--- src/rtl/pc_fetch_unit.sv ---
// Fetch-stage program counter: one outstanding imem request at a time,
// returned instructions are presented to decode tagged with their PC.
//
// state   | meaning
// S_REQ   | request pc_q when not stalled or redirected
// S_WAIT  | request accepted, awaiting imem response
// S_HOLD  | instruction presented to decode until consumed or flushed
// S_FAULT | misaligned redirect seen, frozen until reset
module pc_fetch_unit #(
   parameter logic [31:0] RESET_VECTOR = 32'h0000_0000
) (
   input  logic        clk,
   input  logic        rst,
   input  logic        branch_taken,
   input  logic [31:0] branch_target,
   input  logic        stall,
   output logic        imem_req_valid,
   input  logic        imem_req_ready,
   output logic [31:0] imem_addr,
   input  logic        imem_rsp_valid,
   input  logic [31:0] imem_rdata,
   output logic        if_valid,
   output logic [31:0] if_instr,
   output logic [31:0] if_pc,
   input  logic        if_ready,
   output logic        misaligned_fault,
   output logic [31:0] fault_addr
);

   typedef enum logic [1:0] {S_REQ, S_WAIT, S_HOLD, S_FAULT} state_t;

   state_t      state, state_n;
   logic [31:0] pc_q, pc_n;
   logic [31:0] req_pc, req_pc_n;
   logic        drop, drop_n;
   logic        if_valid_n;
   logic [31:0] if_instr_n, if_pc_n;
   logic        misaligned_fault_n;
   logic [31:0] fault_addr_n;
   logic        handshake;
   logic        target_bad;

   assign imem_addr      = pc_q;
   assign imem_req_valid = (state == S_REQ) & ~stall & ~branch_taken & ~rst;
   assign handshake      = imem_req_valid & imem_req_ready;
   assign target_bad     = branch_target[1:0] != 2'b00;

   always_comb begin
      state_n            = state;
      pc_n               = pc_q;
      req_pc_n           = req_pc;
      drop_n             = drop;
      if_valid_n         = if_valid;
      if_instr_n         = if_instr;
      if_pc_n            = if_pc;
      misaligned_fault_n = misaligned_fault;
      fault_addr_n       = fault_addr;

      case (state)
         S_REQ: begin
            if (branch_taken) begin
               pc_n = branch_target;
            end else if (handshake) begin
               req_pc_n = pc_q;
               pc_n     = pc_q + 32'd4;
               state_n  = S_WAIT;
            end
         end
         S_WAIT: begin
            if (branch_taken && !imem_rsp_valid) begin
               pc_n   = branch_target;
               drop_n = 1'b1;
            end else if (imem_rsp_valid && (drop || branch_taken)) begin
               drop_n  = 1'b0;
               state_n = S_REQ;
               if (branch_taken) pc_n = branch_target;
            end else if (imem_rsp_valid) begin
               if_instr_n = imem_rdata;
               if_pc_n    = req_pc;
               if_valid_n = 1'b1;
               state_n    = S_HOLD;
            end
         end
         S_HOLD: begin
            if (branch_taken) begin
               if_valid_n = 1'b0;
               pc_n       = branch_target;
               state_n    = S_REQ;
            end else if (if_ready) begin
               if_valid_n = 1'b0;
               state_n    = S_REQ;
            end
         end
         S_FAULT: begin
         end
         default: state_n = S_REQ;
      endcase

      // A misaligned redirect overrides whatever the state chose; pc_q is left alone.
      if (branch_taken && target_bad && (state != S_FAULT)) begin
         state_n            = S_FAULT;
         pc_n               = pc_q;
         drop_n             = 1'b0;
         if_valid_n         = 1'b0;
         misaligned_fault_n = 1'b1;
         fault_addr_n       = branch_target;
      end
   end

   always_ff @(posedge clk) begin
      if (rst) begin
         state            <= S_REQ;
         pc_q             <= RESET_VECTOR;
         req_pc           <= 32'h0;
         drop             <= 1'b0;
         if_valid         <= 1'b0;
         if_instr         <= 32'h0;
         if_pc            <= 32'h0;
         misaligned_fault <= 1'b0;
         fault_addr       <= 32'h0;
      end else begin
         state            <= state_n;
         pc_q             <= pc_n;
         req_pc           <= req_pc_n;
         drop             <= drop_n;
         if_valid         <= if_valid_n;
         if_instr         <= if_instr_n;
         if_pc            <= if_pc_n;
         misaligned_fault <= misaligned_fault_n;
         fault_addr       <= fault_addr_n;
      end
   end

endmodule
--- config.mk ---
export PLATFORM = ihp-sg13g2
export DESIGN_NAME = pc_fetch_unit
export DESIGN_NICKNAME = d
export VERILOG_FILES = /design/src/rtl/pc_fetch_unit.sv
export SDC_FILE = /design/constraint.sdc
export NUM_CORES = 1
export LEC_CHECK = 0
export ABC_AREA = 1
export BUFFER_PORTS_ARGS = -buffer_cell sg13g2_buf_2
export CORE_ASPECT_RATIO = 0.75
export CORE_MARGIN = 17
export CORE_UTILIZATION = 50
export CTS_CLUSTER_DIAMETER = 30
export DETAILED_ROUTE_END_ITERATION = 6
export HOLD_SLACK_MARGIN = 0.12
export PLACE_DENSITY = 0.77
export SLEW_MARGIN = 10
export SYNTH_ARGS = -nofsm -noshare
export SYNTH_HDL_FRONTEND = slang
export SYNTH_SLANG_ARGS = --single-unit
--- constraint.sdc ---
create_clock -name clk -period 1.97 [get_ports clk]
set_input_delay 0.197 -clock clk [delete_from_list [all_inputs] [get_ports clk]]
set_output_delay 0.197 -clock clk [all_outputs]
set_load 0.005 [all_outputs]
* After elaboration in Yosys (flattened, before gate mapping)
Cells that the tools add are included.
** Cells by class
- $add $sub $neg :: 1
- Multiply operators :: 0
- Div/mod/pow operators :: 0
- Magnitude comparators :: 0
- Equality and inequality tests :: 14
- Shift operators :: 0
- Multiplexer cells :: 23
- Bitwise operators :: 10
- Reductions and logical operators :: 19
** Operators by type and width (number)
- $mux 32 :: 5
- $pmux 32 s3 :: 1
- $add 32x3->32 const B :: 1
- $mux 2 :: 8
- $ne 3x3->1 const B :: 4
- $ne 2x2->1 const B :: 4
- $ne 4x4->1 const B :: 2
- $reduce_and 4->1 :: 2
- $mux 1 :: 7
- $ne 3x2->1 const B :: 2
- $not 1->1 :: 6
- $pmux 2 s3 :: 1
- $reduce_and 6->1 :: 1
- $reduce_bool 2->1 :: 3
- $reduce_and 5->1 :: 1
- $and 1x1->1 :: 4
- $logic_and 1x1->1 :: 4
- $reduce_bool 4->1 :: 1
- $reduce_and 3->1 :: 1
- $reduce_bool 3->1 :: 1
- $eq 2x1->1 const B :: 1
- $eq 2x2->1 const B :: 1
- $logic_not 2->1 :: 1
- $pmux 1 s2 :: 1
- 4 further kinds :: 4
** Storage, ports and cells
- Bits in registers :: 165
- Latch bits :: 0
- Memory bits (writable) :: 0
- Memory bits (read-only) :: 0
- Input port bits :: 71
- Memories kept :: 0

* Depth between registers and ports, before layout
Gate-level depths: netlist (run 1).
- Depth after elaboration :: 9
- Depth in mapped cells :: 14
- Gate-level depth less buffers :: 13

* Worst setup path before layout (run 1)
No wires, ideal clock.
- Path kind :: register to register
- From :: register pc_q[4] (netlist: imem_addr[4])
- To :: register pc_q[29] (netlist: imem_addr[29])
- Library setup time :: 0.121 ns
- Arrival time :: 1.504 ns
- Setup slack :: 0.346 ns
- Cell stages (with the launch flop) :: 14
- Path buffers :: 0
- Clock period less this slack :: 1.624 ns
- Path through :: dfrbpq_1 inv_1 nor3_2 nand4_1 nor3_2 nand4_1 nor3_2 nand2_2 inv_4 nand2_2 xnor2_1 nand2_2 nand2_2 a21oi_2
** Between the ends
- Cells in the longest elaborated chain, start to end :: 4
** Ends and longest elaborated chain
- start, declared :: line 33 : logic [31:0] pc_q, pc_n;
- start signal, assigned :: line 123 : pc_q <= pc_n;
- $add 32x3->32 :: line 65 : pc_n = pc_q + 32'd4;
- $mux 32 :: line 63 : end else if (handshake) begin
- $mux 32 :: line 61 : if (branch_taken) begin
- $pmux 32 s3 :: line 59 : case (state)
No other way between the ends. The select of a mux whose other input is x is not followed.
A chain may end at the register's enable or synchronous reset.

* Worst setup path in the final report (run 1)
- From :: register pc_q[8] (netlist: imem_addr[8])
- To :: register pc_q[29] (netlist: imem_addr[29])
Same word-level chain as after synthesis.

==> key figures, run 1 <==
Critical path
  – Capturing instance or port of the critical path: imem_addr[29]
  – Data required, critical path: 2210 ps
  – Worst setup path startpoint: imem_addr[8]
  – Worst reg2reg path depth: 14
  – Worst R2R End: imem_addr[29]
  – Reg2Reg Launch Point: imem_addr[8]
  – Worst setup path class: flop to flop
  – Endpoint type of the worst setup path: flop
  – Critical Path AT: 2040 ps
  – CP Max Fanout: 4
  – Type of origin of the critical path: flop
  – Setup slack on the worst flop-to-flop path: 170 ps

Final layout
  – Share of the core filled with cells in the final layout: 73.5%
  – Syn-to-layout area delta: 42.7%
  – Nets: 1441
  – Cell area after layout: 0.0197 mm²
  – Fin cells: 1373
  – Proportion of layout cells with a drive suffix above 1: 19.4%
  – Antenna Diode Count: 0

Logic synthesis
  – Count of cell types in the netlist: 31
  – Average cell area after synthesis: 16.3 µm²
  – Register bit count reported by yosys: 165
  – Post-synthesis instance area: 0.0138 mm²
  – Warnings from Yosys: 1
  – Part of the Yosys area used for sequential elements: 58.6%
  – Cell count after synthesis: 846

GRT
  – Overall routing resource usage: 11.6%
  – Number of global-route vias before repair: 7685
  – Global-route wire length before repair: 53.6 mm
  – Initial antenna violation count: 0
  – Largest net degree at the start of global routing: 17
  – GRT overflow: 0

Detailed routing
  – Average detailed-routed wire length per instance: 25.9 µm
  – Post-DR vias/cell: 5.49
  – Metal3 Routed Length: 15.7 mm
  – DRT Metal2 WL: 18.1 mm
  – Initial detailed-routing violation count: 448
  – Total detailed-routing wirelength: 35.6 mm
  – Detailed-routed wire length on Metal4: 1.78 mm
  – First-pass iteration count of the detailed router: 5
  – Routed via count: 7541
  – Number of antenna-violating nets in the routed design: 0
  – Count of unresolved DRC violations after routing: 0

Floorplanning
  – Effective utilization at floorplan: 51.5%
  – Core Region: 0.0268 mm²
  – IO Count: 202
  – # rows: 37
  – Horizontal die dimension: 226 µm
  – Taps Inserted: 0
  – Total die area: 0.0402 mm²
  – Die height: 178 µm

Clocking
  – Gates resized, CTS repair: 0
  – CTS root buf: buf_8
  – CTS sink count: 165
  – Number of buffers inserted during clock tree synthesis: 49
  – Max Buffers Root-to-Sink: 3
  – Clk Latency, worst-skew pair: 370 ps
  – Clock tree from TritonCTS: built
  – Number of levels in the clock H-tree: 5
  – Clock-pin slew of the registers on the worst-case setup and hold paths: 30 ps

Flow run
  – Reported max-cap violation count: 0

Placement
  – Weighted congestion reported at the end of routability-driven placement: 0.571
  – Input/output buffers: 201
  – Area after detailed placement: 0.0170 mm²
  – DP Cell Count: 1247
  – Detail Placement HPWL: 26.1 mm

STA
  – Minimum clock period: 1800 ps
  – Final TNS setup: 0 ps
  – Final critical-path share of the clock period: 91.2%
  – Number of pins with negative max-slew slack in the final report: 0
  – Transition time at the pin with the least slew margin: 289 ps
  – Number of hold-slack violations in the final timing report: 0
  – Max Fclk: 556 MHz
  – Slew Limit Headroom: 88.5%
  – Max-fanout violation count: 1
  – Total setup violations reported at the end of the flow: 0
  – Final clock skew: 6.14 ps
  – RSZ-0062 raised after global routing: false

Power and ir drop
  – Pleak: 591 nW
  – Power density over the cells: 496 mW/mm²
  – Worst IR Drop VDD: 8.80 mV

Run status
  – Run status: complete, but fails checks
  – Violations in the final reports: fanout limit

Hold path
  – Worst hold path type: input pin to flop
[repair_timing]
action | 4_1_cts | 5_1_grt
hold buffers | 67 | 0
setup buffers | 0 | 5
hold endpoints to repair | 85 | 0
setup endpoints to repair | 0 | 5
[power breakdown]
| group | switching [mW] | internal, mW | total, mW |
|---|---|---|---|
| Clock | 1.10 | 2.41 | 3.52 |
| Combinational | 0.635 | 0.467 | 1.10 |
| Sequential | 0.178 | 4.96 | 5.14 |
| Total | 1.92 | 7.84 | 9.76 |
[area by class of cell]
cell class	instances	area (µm²)
flip-flops and latches	165	8080
fillers	1180	7100
multi-input cells	488	4480
repair buffers	365	3640
clock buffers	49	1500
tie cells	165	1200
inverters	136	748
clock inverters	5	27.2
[how the worst min path moves through the flow]
stage                        start             end  cells after the start
finish              imem_rsp_valid            drop                      4
global route        imem_rsp_valid            drop                      4
CTS                 imem_rsp_valid            drop                      4
detailed placement   fault_addr[4]   fault_addr[4]                      2
global placement    fault_addr[10]  fault_addr[10]                      2
floorplan                req_pc[0]        if_pc[0]                      2
[cell usage in the layout, fill, tap and decap left out, drive strengths merged, types with 3 or more instances in the layout]
cell type / n
a21o: 5
a21oi: 166
a221oi: 12
a22oi: 10
and2: 3
buf: 347
dfrbpq: 165
dlygate4sd3: 67
inv: 141
nand2: 57
nand2b: 5
nand3: 11
nand3b: 3
nand4: 5
nor2: 31
nor2b: 3
nor3: 16
o21ai: 154
tiehi: 165
xnor2: 4
[cells in the mapped netlist]
| master | count | area [µm²] |
|---|---|---|
| nand2b_1 | 5 | 45.4 |
| o21ai_1 | 154 | 1400 |
| dfrbpq_1 | 165 | 8080 |
| a22oi_1 | 10 | 108 |
| a21o_1 | 5 | 63.5 |
| nor4_2 | 1 | 21.8 |
| a221oi_1 | 12 | 174 |
| and2_1 | 3 | 27.2 |
| nand4_1 | 5 | 54.4 |
| and3_1 | 1 | 12.7 |
| nand2_1 | 52 | 377 |
| buf_4 | 3 | 43.5 |
| xor2_1 | 1 | 14.5 |
| a21oi_2 | 1 | 14.5 |
| tiehi | 1 | 7.26 |
| nor2_2 | 1 | 10.9 |
| xnor2_1 | 4 | 58.1 |
| nand3_1 | 11 | 99.8 |
| buf_2 | 1 | 9.07 |
| nor3_2 | 3 | 49.0 |
| nand2_2 | 5 | 54.4 |
| nand3b_1 | 3 | 38.1 |
| buf_1 | 49 | 356 |
| inv_2 | 1 | 7.26 |
| a21oi_1 | 165 | 1500 |
| inv_1 | 134 | 729 |
| nor2b_1 | 3 | 27.2 |
| inv_4 | 1 | 10.9 |
| nor2_1 | 30 | 218 |
| nor3_1 | 13 | 118 |
| buf_8 | 3 | 70.8 |
[flip-flops by register name, summed over array words and instances (netlist names)]
name              cells
fault_addr           32
if_instr             32
if_pc                32
imem_addr            32
req_pc               32
state                 2
drop                  1
if_valid              1
misaligned_fault      1
[through the flow]
stage               hold WS, ps  power [mW]  worst slack [ps]
finish                      139        9.76               172
global route                145        10.1              13.3
CTS                         124        9.75               100
detailed placement          280        6.16               119
global placement            275        6.12               198
floorplan                   269        5.64               346
[logic make-up (layout without fill, tap and decap cells)]
| logic type | after synthesis | count (layout) | share of synthesized area [%] |
|---|---|---|---|
| AO/OA/AOI/OAI | 347 | 347 | 23.6 |
| buffers and inverters | 192 | 555 | 8.89 |
| flip-flops | 165 | 165 | 58.6 |
| AND/OR/NAND/NOR | 136 | 136 | 8.36 |
| XOR/XNOR | 5 | 5 | 0.526 |
| other | 1 | 165 | 0.0526 |
[metal layers]
| layer | vias up | global-route usage, % | part of all wire [%] |
|---|---|---|---|
| Metal1 | 3868 | - | - |
| Metal2 | 3392 | 28.6 | 51 |
| Metal3 | 274 | 18.5 | 44 |
| Metal4 | 7 | 0.345 | 5.0 |
| Metal5 | - | 0 | 0.13 |
[critical path, cell delays in order, from the launching register on]
cell      delay, ps
dfrbpq_1        220
nand2_1         120
nor2_2          130
nand4_1         220
nor3_2          160
nand4_1         130
buf_2           120
nor3_2          140
nand2_2          90
inv_4            40
nand2_2          50
xnor2_1         110
nand2_2          40
nand2_2          50
a21oi_2          50
No activity file was read; power rests on OpenSTA's default activity.
==> run 2, diff against run 1 <==
Settings changed: RECOVER_POWER set to 25.
==> key figures, run 2 (synthesis results as in run 1) <==
Detailed routing
  – Post-DR vias/cell: 5.51 (+0.32%)
  – Number of antenna-violating nets in the routed design: 0 (unchanged)
  – Initial detailed-routing violation count: 465 (+3.8%)
  – First-pass iteration count of the detailed router: 5 (unchanged)
  – Total detailed-routing wirelength: 35.5 mm (-0.17%)
  – Count of unresolved DRC violations after routing: 0 (unchanged)
  – Metal3 Routed Length: 15.7 mm (+0.43%)
  – Detailed-routed wire length on Metal4: 1.85 mm (+3.8%)
  – Average detailed-routed wire length per instance: 25.9 µm (-0.17%)
  – DRT Metal2 WL: 17.9 mm (-1.0%)
  – Routed via count: 7565 (+0.32%)

Final layout
  – Proportion of layout cells with a drive suffix above 1: 14.1% (-5.3 points)
  – Syn-to-layout area delta: 41.7%
  – Area of the multi-input gates: 0.00448 mm² (unchanged)
  – Commonest non-fill, non-tap cell in the layout: buf_1
  – Cell area after layout: 0.0196 mm² (-0.67%)
  – Commonest cells after routing, fill and taps aside: 166 x buf_1, 165 x a21oi_1, 165 x dfrbpq_1, 165 x tiehi, 154 x o21ai_1
  – Fill cells: 1227 (+4.0%)
  – Nets: 1441 (unchanged)
  – Antenna Diode Count: 0 (unchanged)
  – Storage element area: 0.00808 mm² (unchanged)

STA
  – Post-layout worst setup margin: 169 ps (-3.42 ps)
  – Final clock skew: 6.43 ps (+0.294 ps)
  – Number of pins with negative max-slew slack in the final report: 0 (unchanged)
  – Transition time at the pin with the least slew margin: 290 ps (+0.468 ps)
  – Final critical-path share of the clock period: 91.4% (+0.17 points)
  – Minimum clock period: 1800 ps (+3.41 ps)
  – RSZ-0062 raised after global routing: false
  – Max-fanout violation count: 1 (unchanged)
  – Number of hold-slack violations in the final timing report: 0 (unchanged)
  – Max Fclk: 555 MHz (-0.19%)
  – Slew Limit Headroom: 88.4% (about the same)
  – Total setup violations reported at the end of the flow: 0 (unchanged)
  – Final TNS setup: 0 ps (unchanged)

GRT
  – Global-route wire length before repair: 53.6 mm (unchanged)
  – Initial antenna violation count: 0 (unchanged)
  – Overall routing resource usage: 11.6% (unchanged)
  – GRT overflow: 0 (unchanged)
  – Number of global-route vias before repair: 7685 (unchanged)
  – Largest net degree at the start of global routing: 17 (unchanged)

Power and ir drop
  – Pleak: 587 nW (-0.64%)
  – Power density over the cells: 498 mW/mm² (+0.40%)
  – Worst IR Drop VDD: 8.77 mV (-0.34%)

Clocking
  – Max Buffers Root-to-Sink: 3 (unchanged)
  – Clock-pin slew of the registers on the worst-case setup and hold paths: 30 ps (about the same)
  – Number of buffers inserted during clock tree synthesis: 49 (unchanged)
  – Clock tree from TritonCTS: built
  – CTS sink count: 165 (unchanged)
  – Number of levels in the clock H-tree: 5 (unchanged)
  – Clk Latency, worst-skew pair: 370 ps (about the same)
  – CTS root buf: buf_8
  – Gates resized, CTS repair: 0 (unchanged)

Placement
  – Area after detailed placement: 0.0170 mm² (unchanged)
  – Weighted congestion reported at the end of routability-driven placement: 0.571 (unchanged)
  – Input/output buffers: 201 (unchanged)
  – Detail Placement HPWL: 26.1 mm (unchanged)
  – Worst setup slack after placement: 119 ps (unchanged)

Floorplanning
  – Core Region: 0.0268 mm² (unchanged)
  – IO Count: 202 (unchanged)
  – Effective utilization at floorplan: 51.5% (unchanged)
  – Die height: 178 µm (unchanged)
  – Taps Inserted: 0 (unchanged)
  – # rows: 37 (unchanged)
  – Horizontal die dimension: 226 µm (unchanged)
  – Total die area: 0.0402 mm² (unchanged)

Run status
  – Run status: complete, but fails checks
  – Violations in the final reports: fanout limit

Critical path
  – CP Max Fanout: 4 (unchanged)
  – Slowest cell delay on critical path: 220 ps (about the same)
  – Type of origin of the critical path: flop
  – Data required, critical path: 2210 ps (about the same)
  – CP delay by family, top: simple AND/OR/NAND/NOR gates
  – Worst setup path class: flop to flop
  – Cell repeated most along the worst path: nand2_2
  – Buf+Inv Stages, Crit Path: 2 (unchanged)
  – Slowest CP cell: dfrbpq_1
  – Critical Path AT: 2040 ps (about the same)
  – Endpoint type of the worst setup path: flop
  – Cells traversed along the worst timing path: nand2_1, nor2_2, nand4_1, nor3_2, nand4_1, buf_2, nor3_2, nand2_2, inv_4, nand2_2, xnor2_1, nand2_2, nand2_2, a21oi_2

Hold path
  – Worst hold path type: input pin to flop

Flow run
  – Reported max-cap violation count: 0 (unchanged)
run 2: cell types whose count changed in the layout (fill, tap and decap cells not counted):
cell and delta:
buf_1 +73, buf_2 -73
run 2: what timing repair did:
item                                    4_1_cts  5_1_grt
endpoints found under the setup margin        0        5
setup buffers                                 0        5
hold buffers                                 67        0
endpoints found under the hold margin        85        0
run 2: metal layers:
metal	vias to the layer above	global-route usage, %	share of wire (%)
Metal5	-	0	0.12
Metal4	2	0.345	5.2
Metal3	268	18.5	44
Metal2	3433	28.6	50
Metal1	3862	-	-
run 2: cell type report:
| class | instances | area share [%] |
|---|---|---|
| Clock buffer | 49 | 7.69 |
| Clock inverter | 5 | 0.139 |
| Inverter | 136 | 3.82 |
| Multi-Input combinational cell | 488 | 22.9 |
| Sequential cell | 165 | 41.3 |
| Tie cell | 165 | 6.12 |
| Timing Repair Buffer | 365 | 18.0 |
run 2: worst paths after layout:
| check | from | end | slack [ps] | cells past startpoint |
|---|---|---|---|---|
| setup reg to reg | imem_addr[8] | imem_addr[29] | 170 | 14 |
| hold / removal | imem_rsp_valid | drop | 140 | 4 |
| setup / recovery | imem_addr[8] | imem_addr[29] | 170 | 14 |
| hold reg to reg | fault_addr[24] | fault_addr[24] | 290 | 2 |
run 2: worst reg2reg max path, delay by kind of cell, from the launching register on:
kind / cells / stage delay, ps
AND/OR/NAND/NOR: 10 / 1130
flip-flops: 1 / 220
buffers and inverters: 2 / 160
XOR/XNOR: 1 / 110
AO/OA/AOI/OAI: 1 / 50
run 2: power breakdown:
part           switching [mW]  internal (mW)  total, mW
Sequential              0.175           4.96       5.14
Clock                    1.11           2.41       3.53
Combinational           0.632          0.440       1.07
Total                    1.92           7.81       9.73
run 2: metrics by stage:
stage	hold WS (ps)	std cells	power (mW)	utilization, %
after floorplan	269	1010	5.64	-
after global placement	275	1247	6.12	63.5
after detailed placement	280	1247	6.16	63.5
after CTS	124	1368	9.75	73.3
after global routing	145	1373	10.1	73.0
final	142	1373	9.73	73.0
